<file path="src/rtl/mem_cycle_sequencer.sv">
// Memory-cycle sequencer: latches an address and steps one MCT of NT timepulses,
// driving registered one-hot selects, read/write pulses and the sense strobe.
module mem_cycle_sequencer #(
  parameter int XW       = 3,
  parameter int YW       = 2,
  parameter int NT       = 12,
  parameter int RD_S     = 2,
  parameter int RD_E     = 4,
  parameter int STB_TP   = 4,
  parameter int WR_S     = 7,
  parameter int WR_E     = 10,
  parameter int ERAS_TOP = 8
) (
  input  logic             CLOCK,
  input  logic             rst,
  input  logic             start,
  input  logic [XW+YW-1:0] addr,
  input  logic             sby,
  input  logic             wrinh,
  output logic             busy,
  output logic [3:0]       tp,
  output logic [2**XW-1:0] xsel,
  output logic [2**YW-1:0] ysel,
  output logic             eras,
  output logic             rex,
  output logic             stb,
  output logic             wex,
  output logic             done
);

  localparam int AW = XW + YW;
  localparam logic [3:0] TN  = 4'(NT);
  localparam logic [3:0] TRS = 4'(RD_S);
  localparam logic [3:0] TRE = 4'(RD_E);
  localparam logic [3:0] TST = 4'(STB_TP);
  localparam logic [3:0] TWS = 4'(WR_S);
  localparam logic [3:0] TWE = 4'(WR_E);

  if (!(RD_S <= RD_E && RD_E < WR_S && WR_S <= WR_E &&
        WR_E < NT && STB_TP >= 1 && STB_TP < NT &&
        NT >= 4 && NT <= 15)) begin : g_bad_params
    $error("mem_cycle_sequencer: illegal timing parameters");
  end

  typedef enum logic {IDLE, RUN} state_t;

  state_t           state, state_n;
  logic [3:0]       tp_n;
  logic [AW-1:0]    a_q, a_n;
  logic             wi_q, wi_n, eras_n;
  logic             acc, run_n, act_n;
  logic [2**XW-1:0] xsel_n;
  logic [2**YW-1:0] ysel_n;
  logic             rex_n, stb_n, wex_n, done_n;

  always_comb begin
    acc     = start && !sby && (state == IDLE || tp == TN);
    state_n = state;
    tp_n    = tp;
    a_n     = a_q;
    wi_n    = wi_q;
    eras_n  = eras;
    if (acc) begin
      state_n = RUN;
      tp_n    = 4'd1;
      a_n     = addr;
      wi_n    = wrinh;
      eras_n  = 32'(addr) < ERAS_TOP;
    end else if (state == RUN) begin
      if (tp == TN) begin
        state_n = IDLE;
        tp_n    = 4'd0;
      end else begin
        tp_n = tp + 4'd1;
      end
    end
    // outputs are decoded from the timepulse they will sit alongside
    run_n  = state_n == RUN;
    act_n  = run_n && tp_n != TN;
    xsel_n = '0;
    ysel_n = '0;
    if (act_n) begin
      xsel_n[a_n[XW-1:0]]  = 1'b1;
      ysel_n[a_n[AW-1:XW]] = 1'b1;
    end
    rex_n  = run_n && tp_n >= TRS && tp_n <= TRE;
    stb_n  = run_n && tp_n == TST;
    wex_n  = run_n && tp_n >= TWS && tp_n <= TWE &&
             eras_n && !wi_n;
    done_n = run_n && tp_n == TN;
  end

  always_ff @(posedge CLOCK) begin
    if (rst) begin
      state <= IDLE;
      tp    <= '0;
      a_q   <= '0;
      wi_q  <= 1'b0;
      eras  <= 1'b0;
      busy  <= 1'b0;
      xsel  <= '0;
      ysel  <= '0;
      rex   <= 1'b0;
      stb   <= 1'b0;
      wex   <= 1'b0;
      done  <= 1'b0;
    end else begin
      state <= state_n;
      tp    <= tp_n;
      a_q   <= a_n;
      wi_q  <= wi_n;
      eras  <= eras_n;
      busy  <= run_n;
      xsel  <= xsel_n;
      ysel  <= ysel_n;
      rex   <= rex_n;
      stb   <= stb_n;
      wex   <= wex_n;
      done  <= done_n;
    end
  end

endmodule

</file>
<file path="config.mk">
export PLATFORM = ihp-sg13g2
export DESIGN_NAME = mem_cycle_sequencer
export DESIGN_NICKNAME = d
export VERILOG_FILES = /design/src/rtl/mem_cycle_sequencer.sv
export SDC_FILE = /design/constraint.sdc
export NUM_CORES = 1
export LEC_CHECK = 0
export BUFFER_PORTS_ARGS = -buffer_cell sg13g2_buf_2
export CAP_MARGIN = 5
export CORE_MARGIN = 20
export CORE_UTILIZATION = 58
export CTS_CLUSTER_SIZE = 5
export DETAILED_ROUTE_END_ITERATION = 7
export PLACE_DENSITY = 0.85
export SKIP_CTS_REPAIR_TIMING = 1
export SLEW_MARGIN = 20
export SYNTH_ARGS = -nofsm -noshare
export SYNTH_HDL_FRONTEND = slang
export SYNTH_SLANG_ARGS = --single-unit
</file>
<file path="constraint.sdc">
create_clock -name CLOCK -period 1.6 [get_ports CLOCK]
set_clock_uncertainty 0.05 [all_clocks]
set_input_delay 0.08 -clock CLOCK [delete_from_list [all_inputs] [get_ports CLOCK]]
set_output_delay 0.08 -clock CLOCK [all_outputs]
set_load 0.005 [all_outputs]
</file>
# Yosys cells after proc, flatten, opt, wreduce, memory -nomap -nowiden
# Cells that the tools add are included.
totals:
  regBits: 28
  input_bits: 10
  out_inout_bits: 22
  wordCells: 57
classes:
  add_sub_neg: 1
  n_lt_le_gt_ge: 9
  eq_ne: 4
  muxes: 13
  bitwise: 2
  reduce_logical: 17
ops:
  columns: ["operator", "count"]
  rows:
  - ["logical AND 1 bit", 13]
  - ["2-to-1 mux 4 bit", 3]
  - ["equality test 4 bit (second input constant)", 2]
  - ["2-to-1 mux 1 bit", 7]
  - ["< comparator 5 x 4 -> 1 bit (second input constant)", 1]
  - ["2-to-1 mux 5 bit", 1]
  - ["adder 4 x 1 -> 4 bit (second input constant)", 1]
  - ["equality test 4 x 3 -> 1 bit (second input constant)", 1]
  - ["greater-or-equal comparator 4 x 2 -> 1 bit (second input constant)", 1]
  - ["greater-or-equal comparator 4 x 3 -> 1 bit (second input constant)", 1]
  - ["less-or-equal comparator 4 x 3 -> 1 bit (second input constant)", 1]
  - ["less-or-equal comparator 4 bit (second input constant)", 1]
  - ["< comparator 3 x 4 -> 1 bit (second input constant)", 1]
  - ["inequality test 4 bit (second input constant)", 1]
  - ["demux 1 bit (select 3 bit)", 1]
  - ["greater-or-equal comparator 3 x 1 -> 1 bit (second input constant)", 1]
  - ["< comparator 2 x 3 -> 1 bit (second input constant)", 1]
  - ["demux 1 bit (select 2 bit)", 1]
  - ["greater-or-equal comparator 2 x 1 -> 1 bit (second input constant)", 1]
  - ["zero test 1 bit", 2]
  - ["inverter 1 bit", 2]
  - ["OR reduction 2 bit", 1]
  - ["logical OR 1 bit", 1]

# Longest topological paths before layout
# Gate-level depths: netlist of the first run.
depth:
  ltp_word: 9
  depth_mapped: 7
  depth_no_buf: 4

# Worst setup path before layout of the first run
# OpenSTA, ideal clock, no wires.
synth_path:
  kind: "flip-flop to flip-flop"
  start: "register tp[1]"
  end: "register xsel[4]"
  setup_time_ns: 0.141
  arrival_ns: 0.889
  required_ns: 1.409
  slack_ns: 0.520
  path_stages_with_launch: 7
  n_path_buf: 2
  period_less_slack_ns: 1.080
  cell_sequence: "dfrbpq_1 -> buf_16 -> nor2_2 -> a21o_1 -> buf_8 -> nand3_1 -> a221oi_1"
synth_between:
  elab_chain_cells: 8
  word_cells_on_any_way: 20
  cone_classes: "add/sub: 1; order compare: 2; eq/ne: 2; mux: 9; bitwise: 1; reduce/logical: 5"
synth_rtl:
  columns: ["item", "line_no", "rtl"]
  rows:
  - ["start, declared", "21", "output logic [3:0] tp,"]
  - ["start signal, assigned", "109", "tp <= tp_n;"]
  - ["adder 4 x 1 -> 4 bit / equality test 4 bit (equally long branches)", "74, 57, 70", null]
  - ["2-to-1 mux 4 bit / logical OR 1 bit (equally long branches)", "70, 57", null]
  - ["2-to-1 mux 4 bit / logical AND 1 bit (equally long branches)", "69, 57", null]
  - ["2-to-1 mux 4 bit / 2-to-1 mux 5 bit (equally long branches)", "63", "if (acc) begin"]
  - ["inequality test 4 bit, or another cell as far along", "79", "act_n = run_n && tp_n != TN;"]
  - ["logical AND 1 bit, on equally long branches", "79, 83", null]
  - ["inverter 1 bit (no source line) / 2-to-1 mux 1 bit (equally long branches)", null, null]
  - ["OR reduction 2 bit (no source line) / demux 1 bit (select 3 bit) (equally long branches)", null, null]
  - ["end signal, assigned", "114", "xsel <= xsel_n;"]
  - ["end, declared", "22", "output logic [2**XW-1:0] xsel,"]
# Parallel ways exist; a longest one is shown, timed or not.
# A chain may end at the register's enable or synchronous reset.

# Final worst setup path of the first run
layout_path:
  start: "register tp[1]"
  end: "register eras"
layout_between:
  elab_chain_cells: 4
layout_rtl:
  columns: ["item", "line_no", "rtl"]
  rows:
  - ["equality test 4 bit", "57", "acc = start && !sby && (state == IDLE || tp == TN);"]
  - ["logical OR 1 bit", "57", null]
  - ["logical AND 1 bit", "57", null]
  - ["2-to-1 mux 1 bit", "63", null]
  - ["end signal, assigned", "112", "eras <= eras_n;"]
  - ["end, declared", "24", "output logic eras,"]
# No other way between the ends.

==> flow_summary.rst, run 1 <==
.. list-table::
   :header-rows: 1

   * - Metric
     - Value
   * - Total gr overflow
     - 0
   * - Fill cell total of the finished layout
     - 190
   * - Critical register-to-register path startpoint
     - tp[1]
   * - Tmin final
     - 1340 ps
   * - Final routed wirelength across all metal layers
     - about 4.8 mm
   * - I/O pin count
     - 32
   * - Endpoint with the worst hold slack
     - ysel[3]
   * - Cell count after synthesis
     - roughly 150
   * - Horizontal extent of the die
     - approximately 110 µm
   * - Data arrival time of the worst path
     - 1370 ps
   * - Number of core rows
     - 16
   * - Register-to-Register Setup Slack
     - about 260 ps
   * - Most common library cell in the layout ignoring fill and taps
     - buf_2
   * - Cell type with the highest occurrence count on the critical path
     - buf_1
   * - Portion of the clock cycle consumed by the worst path in the final layout
     - 0.838
   * - Vias in the first global route
     - about 1,300
   * - DRC errors left
     - 0
   * - Clock tree from TritonCTS
     - done
   * - Critical Path RT
     - 1630 ps
   * - Avg Vias per Cell
     - 5.91
   * - Worst-margin pin slew
     - ~320 ps
   * - Synth-to-Final Area Change
     - 17.7%
   * - Antenna Diode Count
     - 0
   * - Most frequent cells in the layout
     - buf_2 (36), dfrbpq_1 (28), tiehi (28)
   * - Drt initial violations
     - roughly 110
   * - Total leakage power
     - 71.1 nW
   * - RePlAce Congestion
     - ~0.5
   * - Clk buf depth
     - 2
   * - Highest ir drop seen on vdd
     - 6.61 mV
   * - Non-filler instance count after layout
     - around 210
   * - Part of the Yosys area used for sequential elements
     - 0.529
   * - Count of max-cap constraint violations
     - 0
   * - Fin nets
     - between 200 and 250
   * - Count of placed standard cells including taps
     - approximately 210
   * - RR Endpoint
     - eras
   * - Largest net degree at the start of global routing
     - 9
   * - Total CTS buffers
     - 5
   * - Synth Warn #
     - 1
   * - Skew-Pair Late Insertion Delay
     - about 200 ps
   * - Detailed-route via count
     - ~1,300
   * - Startpoint class of the critical path
     - register
   * - Maximum frequency from static timing analysis
     - approximately 750 MHz
   * - Effective utilization at floorplan
     - 0.647
   * - Initial antenna violation count
     - 0
   * - Worst Min Path Start
     - addr[3]
   * - Cell Chain, Critical Path
     - nor2_2 -> a21o_1 -> buf_1 -> buf_1 -> nand4_1 -> a21oi_1
   * - Worst min path class
     - in2reg
   * - Final Hold Viols
     - 0
   * - Synth unique cells
     - 27
   * - Number of max-slew violations in the final report
     - 0
   * - Final count of negative-setup-slack endpoints
     - 0
   * - RSZ-0062 raised after global routing
     - false
   * - Wire length of the first global-routing pass
     - between 7 and 8 mm
   * - Wire length per cell
     - between 20 and 25 µm
   * - Top Family by Delay on Critical Path
     - buffers and inverters
   * - Clock slew seen by the registers of the worst setup and hold paths
     - 80 ps
   * - Die Height
     - between 100 and 150 µm
   * - FF+latch count, synth
     - 28
   * - Worst Hold Path Cells
     - 3
   * - Category of the critical setup timing path
     - reg2reg
   * - Buffers added on ports
     - 31
   * - CP max-delay cell
     - dfrbpq_1
   * - Worst path buffer plus inverter count
     - 2
   * - Syn avg cell area
     - between 15 and 20 µm²
   * - H-tree depth
     - 2
   * - Normalized max-slew margin
     - 0.872
   * - First-pass iteration count of the detailed router
     - 4
   * - Outcome
     - finished, final reports clean
   * - Delay of the slowest cell on the worst path
     - 250 ps
   * - Number of cells on the worst reg-to-reg path
     - 6
   * - Number of max-fanout violations in the final report
     - 0
   * - Maximum fanout along the worst path
     - 7
   * - Library cell used as clock root buffer
     - buf_2
   * - Overall die area
     - 11,400 µm²
   * - Remaining number of nets flagged by the antenna check after routing
     - 0
   * - Kind of capture point of the worst setup path
     - register
   * - Post-DP HPWL
     - a little under 4 mm
   * - Cell area after synthesis
     - between 2000 and 3000 µm²
   * - Core box area
     - between 4000 and 5000 µm²
   * - Total negative setup slack
     - 0 ps
   * - Tot GR Track Use
     - 0.0626
   * - Proportion of layout cells with a drive suffix above 1
     - 0.182
   * - Total clock sinks
     - 28
   * - Well-Tap Cells
     - 0
   * - Ratio of total power to cell area
     - roughly 420 nW/µm²
[stage by stage]
| step | hold slack (ps) | utilization | cell area [µm²] | power, mW | setup WS [ps] |
|---|---|---|---|---|---|
| after detailed placement | 213 | 0.746 | 2990 | 1.10 | 304 |
| final | 22.5 | 0.762 | 3050 | 1.27 | 260 |
| after CTS | -7.52 | 0.758 | 3040 | 1.27 | 267 |
| after floorplan | 88.7 | - | 2790 | 1.07 | 520 |
| after global routing | 0.569 | 0.762 | 3050 | 1.31 | 138 |
| after global placement | 210 | 0.746 | 2990 | 1.09 | 375 |
[cell families (layout without fill, tap and decap cells)]
kind of cell           count (synthesis)  count (layout)  synth area share
and+or+nand+nor                       52              52             0.189
AOI/OAI and AO/OA                     45              45             0.182
DFF                                   28              28             0.529
other                                  1              28           0.00280
muxes                                  1               1           0.00700
buffers and inverters                 19              60            0.0903
[tightest hold or removal path, stage by stage]
cell,delay (ps)
buf_2,80
nand4_1,40
a21oi_1,50
[cell usage after synthesis]
library cell  count  area share
a22oi_1           1      0.0042
a21oi_1          14       0.049
nor3_1            3       0.010
and2_1            3       0.010
a21o_1            2      0.0098
nand3_1           9       0.031
nor4_1            4       0.017
mux2_1            1      0.0070
dfrbpq_1         28        0.53
a221oi_1          9       0.050
nand2b_1          7       0.024
nor2_1            4       0.011
buf_8             4       0.036
and3_1            1      0.0049
buf_1             4       0.011
o21ai_1          18       0.063
nand2_1           5       0.014
nor2b_2           1      0.0049
buf_16            1       0.017
tiehi             1      0.0028
a21oi_2           1      0.0056
nand3b_1          1      0.0049
nor2_2            1      0.0042
buf_2             3       0.010
nand4_1           8       0.034
inv_1             7       0.015
nor2b_1           5       0.017
[registers in the layout (all words and copies together), names as in the netlist]
name / cells
rex: 1
wi_q: 1
ysel: 4
xsel: 8
eras: 1
tp: 4
state: 1
done: 1
wex: 1
stb: 1
a_q: 5
[how the worst max path moves through the flow]
| stage | cells past startpoint | start | endpoint | slack [ps] |
|---|---|---|---|---|
| after floorplan | 6 | tp[1] | xsel[4] | 520 |
| after global placement | 5 | state | ysel[2] | 370 |
| after detailed placement | 6 | tp[1] | eras | 300 |
| after CTS | 6 | tp[1] | ysel[0] | 270 |
| after global routing | 5 | tp[0] | xsel[3] | 140 |
| final | 6 | tp[1] | eras | 260 |
[final cells by class]
| cell class | count | area, µm² | share of cell area |
|---|---|---|---|
| flip-flops and latches | 28 | 1370 | 0.449 |
| clock buffers | 5 | 45.4 | 0.0149 |
| inverters | 7 | 38.1 | 0.0125 |
| repair buffers | 48 | 414 | 0.136 |
| tie cells | 28 | 203 | 0.0666 |
| multi-input cells | 98 | 980 | 0.321 |
[routing by layer]
metal,vias to the layer above,global-route usage,wire [µm]
Metal2,547,0.177,2670
Metal5,-,0,16
Metal1,658,-,-
Metal4,2,0.00305,300
Metal3,57,0.0829,1800
[power breakdown]
| group | internal (mW) | switching, mW |
|---|---|---|
| Sequential | 0.962 | 0.00875 |
| Combinational | 0.0401 | 0.0691 |
| Clock | 0.0630 | 0.127 |
| Total | 1.06 | 0.205 |
No activity file was read; power rests on OpenSTA's default activity.
==> inputs of run 2 (changes only) <==
--- a/config.mk
+++ b/config.mk
@@ -8,10 +8,10 @@
 export BUFFER_PORTS_ARGS = -buffer_cell sg13g2_buf_2
 export CAP_MARGIN = 5
 export CORE_MARGIN = 20
-export CORE_UTILIZATION = 58
+export CORE_UTILIZATION = 49
 export CTS_CLUSTER_SIZE = 5
 export DETAILED_ROUTE_END_ITERATION = 7
-export PLACE_DENSITY = 0.85
+export PLACE_DENSITY = 0.77
 export SKIP_CTS_REPAIR_TIMING = 1
 export SLEW_MARGIN = 20
 export SYNTH_ARGS = -nofsm -noshare
==> constraint.sdc (replaced) <==
create_clock -name CLOCK -period 1.17 [get_ports CLOCK]
set_clock_uncertainty 0.05 [all_clocks]
set_input_delay 0.0585 -clock CLOCK [delete_from_list [all_inputs] [get_ports CLOCK]]
set_output_delay 0.0585 -clock CLOCK [all_outputs]
set_load 0.005 [all_outputs]
==> run 2 against run 1 <==
First-iteration DRC count decreased by 19%. Cell area increased by 2.6%. Clock power increased by 77%. Global-route usage decreased by 0.97 points. Combinational power increased by 43%.
==> flow_summary.rst, run 2 (same netlist as run 1, synthesis figures left out) <==
.. list-table::
   :header-rows: 1

   * - Metric
     - Value
   * - Avg Vias per Cell
     - 5.91 (about the same)
   * - CP max-delay cell
     - dfrbpq_1
   * - Maximum frequency from static timing analysis
     - 920 MHz (+23%)
   * - Most common library cell in the layout ignoring fill and taps
     - buf_2
   * - Total gr overflow
     - 0 (unchanged)
   * - DRC errors left
     - 0 (unchanged)
   * - Effective utilization at floorplan
     - 0.526 (-0.121)
   * - Area of combinational cells with multiple inputs
     - 985 µm² (+0.56%)
   * - Total negative setup slack
     - 0 ps (unchanged)
   * - Total power draw
     - 1.83 mW (+44%)
   * - Ratio of total power to cell area
     - 584 nW/µm² (+40%)
   * - Core box area
     - 4930 µm² (+23%)
   * - Detailed-route via count
     - 1,294 (+2.4%)
   * - Critical Path RT
     - 1160 ps (-470 ps)
   * - Final routed wirelength across all metal layers
     - 4.61 mm (-3.8%)
   * - Normalized max-slew margin
     - 0.921 (+0.0484)
   * - Count of max-cap constraint violations
     - 0 (unchanged)
   * - Sequential cell area
     - 1370 µm² (unchanged)
   * - Total CTS buffers
     - 5 (unchanged)
   * - Tot GR Track Use
     - 0.0528 (-0.00975)
   * - Outcome
     - finished, final reports clean
   * - Overall die area
     - 12,700 µm² (+11%)
   * - Antenna Diode Count
     - 0 (unchanged)
   * - Wire length per cell
     - 21.0 µm (-6.0%)
   * - Largest net degree at the start of global routing
     - 9 (unchanged)
   * - Non-filler instance count after layout
     - 219 (+2.3%)
   * - I/O pin count
     - 32 (unchanged)
   * - Synth-to-Final Area Change
     - 20.7%
   * - Delay of the slowest cell on the worst path
     - 200 ps (-50 ps)
   * - Startpoint class of the critical path
     - register
   * - Die Height
     - 113 µm (+5.5%)
   * - Proportion of layout cells with a drive suffix above 1
     - 0.196 (+0.0141)
   * - Tmin final
     - 1090 ps (-253 ps)
   * - Kind of capture point of the worst setup path
     - register
   * - Vias in the first global route
     - 1,280 (+0.16%)
   * - Horizontal extent of the die
     - 113 µm (+5.5%)
   * - Fill cell total of the finished layout
     - 254 (+34%)
   * - Category of the critical setup timing path
     - reg2reg
   * - Worst-margin pin slew
     - 198 ps (-121 ps)
   * - Number of max-fanout violations in the final report
     - 0 (unchanged)
   * - Final Hold Viols
     - 0 (unchanged)
   * - Highest ir drop seen on vdd
     - 4.32 mV (-35%)
   * - Clock tree from TritonCTS
     - done
   * - Post-Place Worst Slack
     - 26.6 ps (-277 ps)
   * - Number of max-slew violations in the final report
     - 0 (unchanged)
   * - Clock slew seen by the registers of the worst setup and hold paths
     - 50 ps (-30 ps)
   * - Number of flip-flops in the largest register
     - 8 (unchanged)
   * - Total clock sinks
     - 28 (unchanged)
   * - Slack of the critical path
     - 83.2 ps (-177 ps)
   * - Post-DP HPWL
     - 3.74 mm (-4.1%)
   * - Data arrival time of the worst path
     - 1080 ps (-290 ps)
   * - First-pass iteration count of the detailed router
     - 4 (unchanged)
   * - Register bank with the most flops
     - xsel
   * - Portion of the clock cycle consumed by the worst path in the final layout
     - 0.929 (+0.0913)
   * - RSZ-0062 raised after global routing
     - false
   * - Well-Tap Cells
     - 0 (unchanged)
   * - RePlAce Congestion
     - 0.482 (-2.7%)
   * - Drt initial violations
     - 88 (-19%)
   * - H-tree depth
     - 2 (unchanged)
   * - Fin nets
     - 231 (+2.2%)
   * - Final count of negative-setup-slack endpoints
     - 0 (unchanged)
   * - Total leakage power
     - 127 nW (+79%)
   * - Count of placed standard cells including taps
     - 213 (+2.4%)
   * - Library cell used as clock root buffer
     - buf_4
   * - Buffers added on ports
     - 31 (unchanged)
   * - Initial antenna violation count
     - 0 (unchanged)
   * - Maximum fanout along the worst path
     - 8 (+1)
   * - Cell Chain, Critical Path
     - and2_1 -> a21o_2 -> nand3_1 -> a221oi_1
   * - Final worst hold slack
     - 19.7 ps (-2.82 ps)
   * - Remaining number of nets flagged by the antenna check after routing
     - 0 (unchanged)
   * - Clk buf depth
     - 2 (unchanged)
   * - Largest registers
     - xsel (8), a_q (5)
   * - Skew-Pair Late Insertion Delay
     - 190 ps (about the same)
   * - Most frequent cells in the layout
     - buf_2 (32), dfrbpq_1 (28), tiehi (28)
   * - Number of core rows
     - 18 (+2)
   * - Wire length of the first global-routing pass
     - 7.43 mm (-4.7%)
   * - Worst min path class
     - in2reg
## run 2: cell count changes in the layout (fill, tap and decap cells not counted)
cell / change
buf_4: +6
buf_2: -4
buf_1: +3
a21o_1: -1
a21o_2: +1
nand2_1: -1
nand2_2: +1
## run 2: path summary, 6_finish.rpt
check           from      end  slack (ps)  depth (start not counted)
min          addr[3]  ysel[1]          20                          3
min reg2reg     wi_q      wex         250                          1
max            tp[3]  xsel[5]          80                          4
max reg2reg    tp[3]  xsel[5]          80                          4
## run 2: final cells by class
type / instances / area share
clock buffers: 5 / 0.0232
inverters: 7 / 0.0122
multi-input cells: 98 / 0.315
flip-flops and latches: 28 / 0.438
tie cells: 28 / 0.0649
repair buffers: 53 / 0.147
## run 2: stage by stage
stage	area, µm²	util
2_1_floorplan	2790	-
5_1_grt	3130	0.635
4_1_cts	3100	0.629
3_3_place_gp	3030	0.614
3_5_place_dp	3030	0.614
6_report	3130	0.635
## run 2: worst max-delay path, delay by kind of cell, from the launching register on
family           cells  cell delay, ps
AO/OA/AOI/OAI        2             370
flip-flops           1             200
AND/OR/NAND/NOR      2             320
## run 2: power breakdown
part           total [mW]  switching (mW)  internal, mW
combinational       0.156          0.0960        0.0603
clock               0.336           0.178         0.158
sequential           1.34          0.0108          1.32
total                1.83           0.285          1.54
## run 2: per-layer routing
metal / global-route usage / up-vias / wire length, µm
Metal3: 0.0744 / 62 / 1850
Metal5: 0 / - / 0
Metal1: - / 671 / -
Metal2: 0.145 / 561 / 2490
Metal4: 0.00193 / 0 / 260
==> inputs of run 3 (changes only) <==
--- a/config.mk
+++ b/config.mk
@@ -11,6 +11,7 @@
 export CORE_UTILIZATION = 49
 export CTS_CLUSTER_SIZE = 5
 export DETAILED_ROUTE_END_ITERATION = 7
+export HOLD_SLACK_MARGIN = 0.02
 export PLACE_DENSITY = 0.77
 export SKIP_CTS_REPAIR_TIMING = 1
 export SLEW_MARGIN = 20
==> run 3 against run 2 <==
Register-to-register slack barely moved. Total power is 0.13% higher. Fmax shrank 0.33%. Highest routed layer unchanged. Clock-buffer cell count unchanged. Sequential share of layout area shrank 0.23 points. Non-clock buffer count grew 1. Combinational power about the same. Sequential power barely moved.
==> flow_summary.rst, run 3 (same netlist as run 1, synthesis figures left out) <==
.. list-table::
   :header-rows: 1

   * - Metric
     - Value
   * - Number of flip-flops in the largest register
     - 8 (unchanged)
   * - Antenna Diode Count
     - 0 (unchanged)
   * - Data arrival time of the worst path
     - 1080 ps (about the same)
   * - CP max-delay cell
     - dfrbpq_1
   * - Wire length per cell
     - 21.0 µm (-0.17%)
   * - Top routing layer used
     - Metal4
   * - Remaining number of nets flagged by the antenna check after routing
     - 0 (unchanged)
   * - Outcome
     - finished, final reports clean
   * - Clock slew seen by the registers of the worst setup and hold paths
     - 50 ps (about the same)
   * - Tot GR Track Use
     - 0.0528 (unchanged)
   * - Cell Chain, Critical Path
     - and2_1 -> a21o_2 -> nand3_1 -> a221oi_1
   * - Synth-to-Final Area Change
     - 21.3%
   * - Final Hold Viols
     - 0 (unchanged)
   * - Vias in the first global route
     - 1,280 (unchanged)
   * - Highest ir drop seen on vdd
     - 4.32 mV (about the same)
   * - Number of cells on the worst reg-to-reg path
     - 4 (unchanged)
   * - Detail Route Metal4 WL
     - 228 µm (-12%)
   * - Core box area
     - 4930 µm² (unchanged)
   * - Number of core rows
     - 18 (unchanged)
   * - Initial antenna violation count
     - 0 (unchanged)
   * - Final routed wirelength across all metal layers
     - 4.62 mm (+0.28%)
   * - Clk buf depth
     - 2 (unchanged)
   * - Final worst hold slack
     - 19.4 ps (-0.256 ps)
   * - Buffers added on ports
     - 31 (unchanged)
   * - Final count of negative-setup-slack endpoints
     - 0 (unchanged)
   * - RSZ-0062 raised after global routing
     - false
   * - Overall die area
     - 12,700 µm² (unchanged)
   * - Skew-Pair Late Insertion Delay
     - 190 ps (about the same)
   * - Count of max-cap constraint violations
     - 0 (unchanged)
   * - Startpoint class of the critical path
     - register
   * - DR WL Metal3
     - 1.84 mm (-0.54%)
   * - Proportion of layout cells with a drive suffix above 1
     - 0.195 (-0.000892)
   * - Fill cell total of the finished layout
     - 254 (unchanged)
   * - RePlAce Congestion
     - 0.482 (unchanged)
   * - Largest net degree at the start of global routing
     - 9 (unchanged)
   * - Register-to-Register Setup Slack
     - 80 ps (about the same)
   * - Worst-margin pin slew
     - 199 ps (+0.828 ps)
   * - Worst min path class
     - in2reg
   * - Maximum fanout along the worst path
     - 8 (unchanged)
   * - Largest registers
     - xsel (8), a_q (5)
   * - Total leakage power
     - 127 nW (-0.62%)
   * - Total negative setup slack
     - 0 ps (unchanged)
   * - Most common library cell in the layout ignoring fill and taps
     - buf_2
   * - Well-Tap Cells
     - 0 (unchanged)
   * - Register bank with the most flops
     - xsel
   * - Post-DP HPWL
     - 3.74 mm (unchanged)
   * - Total gr overflow
     - 0 (unchanged)
   * - First-pass iteration count of the detailed router
     - 4 (unchanged)
   * - Tmin final
     - 1090 ps (+3.60 ps)
   * - Wire length of the first global-routing pass
     - 7.43 mm (unchanged)
   * - Ratio of total power to cell area
     - 582 nW/µm² (-0.39%)
   * - Fin nets
     - 232 (+0.43%)
   * - Normalized max-slew margin
     - 0.921 (about the same)
   * - Avg Vias per Cell
     - 5.80 (-1.8%)
   * - Drt initial violations
     - 85 (-3.4%)
   * - Worst Hold Path Cells
     - 3 (unchanged)
   * - Category of the critical setup timing path
     - reg2reg
   * - I/O pin count
     - 32 (unchanged)
   * - Most frequent cells in the layout
     - buf_2 (32), dfrbpq_1 (28), tiehi (28)
   * - Effective utilization at floorplan
     - 0.526 (unchanged)
   * - Library cell used as clock root buffer
     - buf_4
   * - Portion of the clock cycle consumed by the worst path in the final layout
     - 0.932 (+0.00308)
   * - Maximum frequency from static timing analysis
     - 917 MHz (-0.33%)
   * - Critical Path RT
     - 1160 ps (about the same)
   * - Die Height
     - 113 µm (unchanged)
   * - Total clock sinks
     - 28 (unchanged)
   * - Number of max-slew violations in the final report
     - 0 (unchanged)
   * - DRC errors left
     - 0 (unchanged)
   * - Delay of the slowest cell on the worst path
     - 200 ps (about the same)
   * - Kind of capture point of the worst setup path
     - register
   * - Horizontal extent of the die
     - 113 µm (unchanged)
   * - Total CTS buffers
     - 5 (unchanged)
   * - Detailed-route via count
     - 1,276 (-1.4%)
   * - H-tree depth
     - 2 (unchanged)
   * - Number of max-fanout violations in the final report
     - 0 (unchanged)
   * - Wire length on Metal2
     - 2.55 mm (+2.2%)
   * - Clock tree from TritonCTS
     - done
-- run 3: cell count changes in the layout (fill, tap and decap cells not counted) --
cell / previous run / this run
dlygate4sd3_1: 1 / 2
-- run 3: metal layers --
metal   vias up  global-route usage
Metal1      673                   -
Metal2      554               0.145
Metal3       49              0.0744
Metal4        0             0.00193
Metal5        -                   0
-- run 3: report_power, final --
group,switching (mW),internal [mW]
clock network,0.178,0.158
registers,0.0108,1.32
logic,0.0965,0.0621
total,0.285,1.54
-- run 3: critical path, delay by kind of cell (launching register included) --
family	cells	cell delay (ps)
compound gates	2	370
simple gates	2	320
flops	1	200
-- run 3: path summary, 6_finish.rpt --
kind	startpoint	endpoint
worst max-delay path	tp[3]	xsel[5]
worst min register to register	wi_q	wex
worst max register to register	tp[3]	xsel[5]
worst min-delay path	addr[4]	a_q[4]
-- run 3: final cells by class --
cell class	instances	area [µm²]	area share
flip-flops and latches	28	1370	0.436
repair buffers	54	475	0.151
tie cells	28	203	0.0646
inverters	7	38.1	0.0121
multi-input cells	98	985	0.313
clock buffers	5	72.6	0.0231
-- run 3: per-stage QoR --
stage	total power, mW	cells	setup slack, ps	util	instance area [µm²]
after global placement	1.50	213	109	0.614	3030
after floorplan	1.46	173	90.3	-	2790
after global routing	1.90	220	2.01	0.638	3150
after CTS	1.84	218	7.63	0.629	3100
final	1.83	220	79.6	0.638	3150
after detailed placement	1.50	213	26.6	0.614	3030
